--- config.mk ---
export PLATFORM = asap7
export DESIGN_NAME = curtain_ctrl_flat
export DESIGN_NICKNAME = d
export VERILOG_FILES = /design/src/rtl/curtain_ctrl_if.sv /design/src/rtl/curtain_ctrl.sv /design/src/flat_wrapper.sv
export SDC_FILE = /design/constraint.sdc
export NUM_CORES = 1
export LEC_CHECK = 0
export BUFFER_PORTS_ARGS = -buffer_cell BUFx2_ASAP7_75t_R
export CAP_MARGIN = 20
export CORE_UTILIZATION = 27
export CORNER = BC
export DETAILED_ROUTE_END_ITERATION = 8
export PLACE_DENSITY = 0.53
export SKIP_LAST_GASP = 1
export SLEW_MARGIN = 20
export SYNTH_ARGS = -nofsm -noshare
export SYNTH_HDL_FRONTEND = slang
export SYNTH_SLANG_ARGS = --single-unit
--- constraint.sdc ---
# times in ps, capacitances in fF
create_clock -name clk -period 290 [get_ports clk]
set_clock_uncertainty 15 [all_clocks]
set_input_delay 29 -clock clk [delete_from_list [all_inputs] [get_ports clk]]
set_output_delay 29 -clock clk [all_outputs]
set_load 1 [all_outputs]
--- src/rtl/curtain_ctrl_if.sv ---
// Signal bundle between the ADC/operator side and the curtain motion controller.
// The master drives samples and switches; the slave drives the coil bus and status.
interface curtain_ctrl_if;
  logic [7:0]  adc_data;
  logic        adc_valid;
  logic [3:0]  sw;
  logic [3:0]  bus;
  logic [11:0] pos;
  logic        busy;
  logic        at_open;
  logic        at_closed;

  modport master (
    output adc_data, adc_valid, sw,
    input  bus, pos, busy, at_open, at_closed
  );

  modport slave (
    input  adc_data, adc_valid, sw,
    output bus, pos, busy, at_open, at_closed
  );
endinterface

--- src/rtl/curtain_ctrl.sv ---
// Light-driven curtain motion controller: debounces ADC light classes, runs a
// 4-phase stepper between the open (0) and closed (POS_MAX) limits.
module curtain_ctrl #(
  parameter int STEP_DIV = 50000,
  parameter int POS_MAX  = 2048,
  parameter int TH_LO    = 64,
  parameter int TH_HI    = 192,
  parameter int SETTLE   = 4
) (
  input  logic           clk,
  input  logic           rst,
  curtain_ctrl_if.slave  cif
);

  typedef enum logic [1:0] {IDLE, OPEN_RUN, CLOSE_RUN} state_t;
  typedef enum logic [1:0] {CL_MID, CL_DARK, CL_BRIGHT} class_t;

  localparam int               DIV_W   = $clog2(STEP_DIV);
  localparam int               CNT_W   = $clog2(SETTLE + 1);
  localparam logic [11:0]      POS_TOP = 12'(POS_MAX);
  localparam logic [DIV_W-1:0] DIV_TOP = DIV_W'(STEP_DIV - 1);
  localparam logic [CNT_W-1:0] CNT_TOP = CNT_W'(SETTLE);
  localparam logic [7:0]       LO_B    = 8'(TH_LO);
  localparam logic [7:0]       HI_B    = 8'(TH_HI);

  state_t           state;
  class_t           last_class;
  class_t           sample_class;
  logic [CNT_W-1:0] settle_cnt;
  logic [1:0]       phase;
  logic [DIV_W-1:0] div;
  logic             run_manual;
  logic [11:0]      pos_q;
  logic [3:0]       bus_q;

  logic cmd_open, cmd_close, run_close, keep_cmd, opposite_cmd, at_limit;
  logic stop_run, tick, settled;

  function automatic logic [3:0] phase_bus(input logic [1:0] p);
    return 4'b0001 << p;
  endfunction

  // NOTE: every always_comb output gets a default first so no latch is inferred.
  always_comb begin
    sample_class = CL_MID;
    if (cif.adc_data > HI_B)      sample_class = CL_BRIGHT;
    else if (cif.adc_data < LO_B) sample_class = CL_DARK;
  end

  // Commands come from registered class state and the live switches only.
  assign settled   = (settle_cnt == CNT_TOP);
  assign cmd_close = cif.sw[0] ? (cif.sw[2] & ~cif.sw[1])
                               : (settled && last_class == CL_BRIGHT);
  assign cmd_open  = cif.sw[0] ? (cif.sw[1] & ~cif.sw[2])
                               : (settled && last_class == CL_DARK);

  assign run_close    = (state == CLOSE_RUN);
  assign keep_cmd     = run_close ? cmd_close : cmd_open;
  assign opposite_cmd = run_close ? cmd_open  : cmd_close;
  assign at_limit     = run_close ? (pos_q == POS_TOP) : (pos_q == 12'd0);
  assign stop_run     = at_limit | cif.sw[3] | (cif.sw[0] != run_manual)
                      | (cif.sw[0] & ~keep_cmd) | opposite_cmd;
  assign tick         = (div == DIV_TOP);

  // NOTE: all state is updated with non-blocking assignments so every branch
  // reads the pre-edge values regardless of statement order.
  always_ff @(posedge clk) begin
    if (rst) begin
      state      <= IDLE;
      last_class <= CL_MID;
      settle_cnt <= '0;
      phase      <= 2'd0;
      div        <= '0;
      run_manual <= 1'b0;
      pos_q      <= 12'd0;
      bus_q      <= 4'b0000;
    end else begin
      if (cif.adc_valid) begin
        if (sample_class == last_class) begin
          if (!settled) settle_cnt <= settle_cnt + CNT_W'(1);
        end else begin
          last_class <= sample_class;
          settle_cnt <= CNT_W'(1);
        end
      end

      case (state)
        IDLE: begin
          bus_q <= 4'b0000;
          div   <= '0;
          if (!cif.sw[3] && cmd_close && pos_q != POS_TOP) begin
            state      <= CLOSE_RUN;
            run_manual <= cif.sw[0];
            bus_q      <= phase_bus(phase);
          end else if (!cif.sw[3] && cmd_open && pos_q != 12'd0) begin
            state      <= OPEN_RUN;
            run_manual <= cif.sw[0];
            bus_q      <= phase_bus(phase);
          end
        end
        default: begin
          // An abort wins over a coincident tick, so a stop freezes pos.
          if (stop_run) begin
            state <= IDLE;
            bus_q <= 4'b0000;
          end else if (tick) begin
            div <= '0;
            if (run_close) begin
              phase <= phase + 2'd1;
              pos_q <= pos_q + 12'd1;
              bus_q <= phase_bus(phase + 2'd1);
            end else begin
              phase <= phase - 2'd1;
              pos_q <= pos_q - 12'd1;
              bus_q <= phase_bus(phase - 2'd1);
            end
          end else begin
            div <= div + DIV_W'(1);
          end
        end
      endcase
    end
  end

  assign cif.bus       = bus_q;
  assign cif.pos       = pos_q;
  assign cif.busy      = (state != IDLE);
  assign cif.at_open   = (pos_q == 12'd0);
  assign cif.at_closed = (pos_q == POS_TOP);

endmodule

--- src/flat_wrapper.sv ---
// flat-port wrapper written by rule: the top's interface ports become plain ports
module curtain_ctrl_flat 
#(
  parameter int STEP_DIV = 50000,
  parameter int POS_MAX  = 2048,
  parameter int TH_LO    = 64,
  parameter int TH_HI    = 192,
  parameter int SETTLE   = 4
)
  (clk, rst, cif_adc_data, cif_adc_valid, cif_sw, cif_bus, cif_pos, cif_busy, cif_at_open, cif_at_closed);
  curtain_ctrl_if cif_i ();
  input  logic clk;
  input  logic rst;
  input wire logic [$bits(cif_i.adc_data)-1:0] cif_adc_data;
  input wire logic [$bits(cif_i.adc_valid)-1:0] cif_adc_valid;
  input wire logic [$bits(cif_i.sw)-1:0] cif_sw;
  output wire logic [$bits(cif_i.bus)-1:0] cif_bus;
  output wire logic [$bits(cif_i.pos)-1:0] cif_pos;
  output wire logic [$bits(cif_i.busy)-1:0] cif_busy;
  output wire logic [$bits(cif_i.at_open)-1:0] cif_at_open;
  output wire logic [$bits(cif_i.at_closed)-1:0] cif_at_closed;
  assign cif_i.adc_data = cif_adc_data;
  assign cif_i.adc_valid = cif_adc_valid;
  assign cif_i.sw = cif_sw;
  assign cif_bus = cif_i.bus;
  assign cif_pos = cif_i.pos;
  assign cif_busy = cif_i.busy;
  assign cif_at_open = cif_i.at_open;
  assign cif_at_closed = cif_i.at_closed;
  curtain_ctrl #(.STEP_DIV(STEP_DIV), .POS_MAX(POS_MAX), .TH_LO(TH_LO), .TH_HI(TH_HI), .SETTLE(SETTLE)) u_core (.clk(clk), .rst(rst), .cif(cif_i));
endmodule
==> flow_metrics.tcl <==
set metrics [dict create \
    path_class "flop to flop" \
    yosys.area.top_type "DFFHQNx1" \
    seq_area_um2 12.2 \
    syn_nets 391 \
    io_buffers 33 \
    crit_fanout 26 \
    final_nets 432 \
    synth_top_cell_area_share 0.276 \
    core_area_um2 162 \
    syn_area_per_cell_um2 0.118 \
    swShare 0.246 \
    crit_required_ps 309 \
    num_vias 3634 \
    cp.arrival_ps 280 \
    first_iter_violations 119 \
    grt_overflow 0 \
    critical-path-max-stage-delay_ps 48 \
    cts_setup_buffers 0 \
    r2r_start "u_core.state[1]" \
    p_per_area_mw_per_mm2 7510 \
    rows 47 \
    slowest_stage "DFFHQNx1" \
    status "completed" \
    synth_ff_type "DFFHQNx1" \
    min-delay-start "cif_adc_data[7]" \
    routed_wl_um 1000 \
    num_antenna_cells 0 \
    drc_errors 0 \
    rsz0062_at_grt "false" \
    dr_wl_m4_um 70 \
    die_x_um 14.8 \
    yosys.area_share.adder 0.00459 \
    grt_pass1_wl_um 1610 \
    htreeDepth 2 \
    p_switching_uw 93.6 \
    m2_length_um 430 \
    cts.sinks 42 \
    critical_path_buf_inv_count 4 \
    maxSlewViolCount 0 \
    area_growth_pct 14.1 \
    ys_seq_area_frac 0.276 \
    cap_violations 0 \
    clock_path_buffers 2 \
    nFillCells 782 \
    leakagePower_uw 0.0340 \
    p_int_uw 287 \
    synth_xor_area_frac 0.0217 \
    grt_max_degree 27 \
    hold_path.class "primary input to flop" \
    startpoint_type "flop" \
    synth-compound-area-share 0.238 \
    synthSimpleGateAreaFrac 0.368 \
    yosys-top-cells-count "INVx1, DFFHQNx1, AND3x1, OR3x1, AND4x1" \
    clkTransAtPathRegs_ps 19 \
    ant_nets 0 \
    via_per_inst 7.11 \
    rr_worst_depth 9 \
    yosysMostFrequentCell "INVx1" \
    clock_latency_ps 43 \
    timing.rr.end "u_core.div[10]" \
    ir_drop_uv 1820 \
    track_usage 0.0547 \
    root_buffer "BUFx4" \
    routedWlPerCell_um 1.96 \
    drt-pass1-iter-count 4 \
    critPathTopFamily "buffers and inverters" \
    netlist_instances 375 \
    worstPathCellList "INVx1 -> BUFx3 -> AND4x1 -> AO221x1 -> AO221x1 -> BUFx6f -> BUFx6f -> OR4x1 -> AOI21x1" \
    multi_input_area_um2 28.1 \
    synth_comb_area_leader "simple AND/OR/NAND/NOR gates" \
    finalSetupViolations 0 \
    seqPwrFrac 0.581 \
    slew-limit-headroom 0.761 \
    gp_congestion 0.543 \
    synth_seq_cells 42 \
    synthTopCellsByArea "DFFHQNx1, AND3x1, OR3x1" \
    hold_path_end "u_core.last_class[0]" \
    hold_ws_ps 2.30 \
    pwr-share-clk 0.328 \
    comb_power_share 0.091 \
    ioPinCount 34 \
    tightest_slew_ps 76.5 \
    hold_viol_final 0 \
    hold_path_depth 3 \
    async_flop_share 0 \
    synth_cell_types 34 \
    route.m3.wl_um 486 \
    synth_area_um2 44.4 \
    maxUsedRoutingLayer "M5" \
    max_freq_mhz 3840 \
    min_period_ps 260 \
    dp_hpwl_um 764 \
    cts_tree "done" \
    critPathCaptureType "flop" \
    setup-tns-final_ps 0 \
    yosysWarnings 1 \
    fin_crit_sh 0.898 \
    die_area_um2 220 \
    rrSetupSlack_ps 30 \
    die_height_um 14.8 \
    cts_inserted_buffers 5 \
    grt_pass1_vias 3253 \
    initial_core_util 0.274 \
    drive_above_1_share 0.336 \
]
[cells by family (layout without fill, tap and decap cells)]
logic type	Yosys count	count (layout)
xor gates and xnor gates	6	6
and+or+nand+nor	166	166
DFF	42	42
adders and majority gates	1	1
AOI/OAI and AO/OA	86	86
buffers and inverters	74	116
[cells in the final DEF (no fill, tap or decap), types with 8 or more instances in the layout]
cell	instances
INVx1	48
DFFHQNx1	42
BUFx2	40
AND3x1	25
OR3x1	25
AND4x1	20
OR4x1	19
AND2x2	18
OAI21x1	18
BUFx3	18
OA211x2	17
AO21x1	17
NAND2x1	14
OA21x2	12
OR2x2	9
OR5x1	9
AND5x1	8
NOR2x1	8
[worst register-to-register path, stage by stage (launching register included)]
cell	delay [ps]
DFFHQNx1	48
INVx1	11
BUFx3	19
AND4x1	15
AO221x1	25
AO221x1	26
BUFx6f	20
BUFx6f	35
OR4x1	28
AOI21x1	9
[layer usage]
metal  vias to the layer above  GRT usage
M7                           -          0
M6                           0          0
M5                           0    0.00917
M4                          20     0.0173
M3                         148      0.108
M2                        2016      0.131
M1                        1450          -
[power by group through the flow]
| stage | logic [uW] | registers (uW) | clock network, uW |
|---|---|---|---|
| 2_1_floorplan | 24.8 | 229 | 0 |
| 3_3_place_gp | 33.4 | 230 | 0 |
| 3_5_place_dp | 33.6 | 230 | 0 |
| 4_1_cts | 34.6 | 221 | 127 |
| 5_1_grt | 36.5 | 221 | 135 |
| 6_report | 34.8 | 221 | 125 |
[metrics by stage]
stage / power (uW) / area (um^2) / worst slack (ps) / util / instances
after global placement: 263 / 49.6 / 31.6 / 0.306 / 498
final: 381 / 50.7 / 29.6 / 0.312 / 511
after CTS: 383 / 50.6 / 32.5 / 0.312 / 510
after floorplan: 254 / 44.4 / 2.95 / - / 375
after global routing: 392 / 50.7 / 22.4 / 0.312 / 511
after detailed placement: 263 / 49.6 / 30.2 / 0.306 / 498
[cell type report]
cell class                      count  share of cell area
Clock buffer                        7              0.0129
Clock inverter                      1             0.00144
Inverter                           49              0.0426
Multi-Input combinational cell    259               0.553
Sequential cell                    42               0.242
Tap cell                           94              0.0541
Timing Repair Buffer               59              0.0943
[sequential cells by signal, indices dropped and copies added, names as in the netlist]
register,count
u_core.div,16
u_core.cif.pos,12
u_core.cif.bus,4
u_core.settle_cnt,3
u_core.last_class,2
u_core.phase,2
u_core.state,2
u_core.run_manual,1
[how the worst max path moves through the flow]
stage / from / to / slack, ps / cells past startpoint
2_1_floorplan: u_core.state[1] / u_core.cif.pos[10] / 3 / 11
3_3_place_gp: u_core.div[0] / u_core.cif.pos[10] / 32 / 6
3_5_place_dp: u_core.state[1] / u_core.cif.pos[10] / 30 / 10
4_1_cts: u_core.state[1] / u_core.cif.pos[10] / 32 / 10
5_1_grt: u_core.state[1] / u_core.div[10] / 22 / 9
6_report: u_core.state[1] / u_core.div[10] / 30 / 9
[repair_timing]
item	CTS	global route
gates resized for setup	0	0
hold endpoints to repair	7	1
hold buffers	4	1
Power figures use the tool's default switching activity.
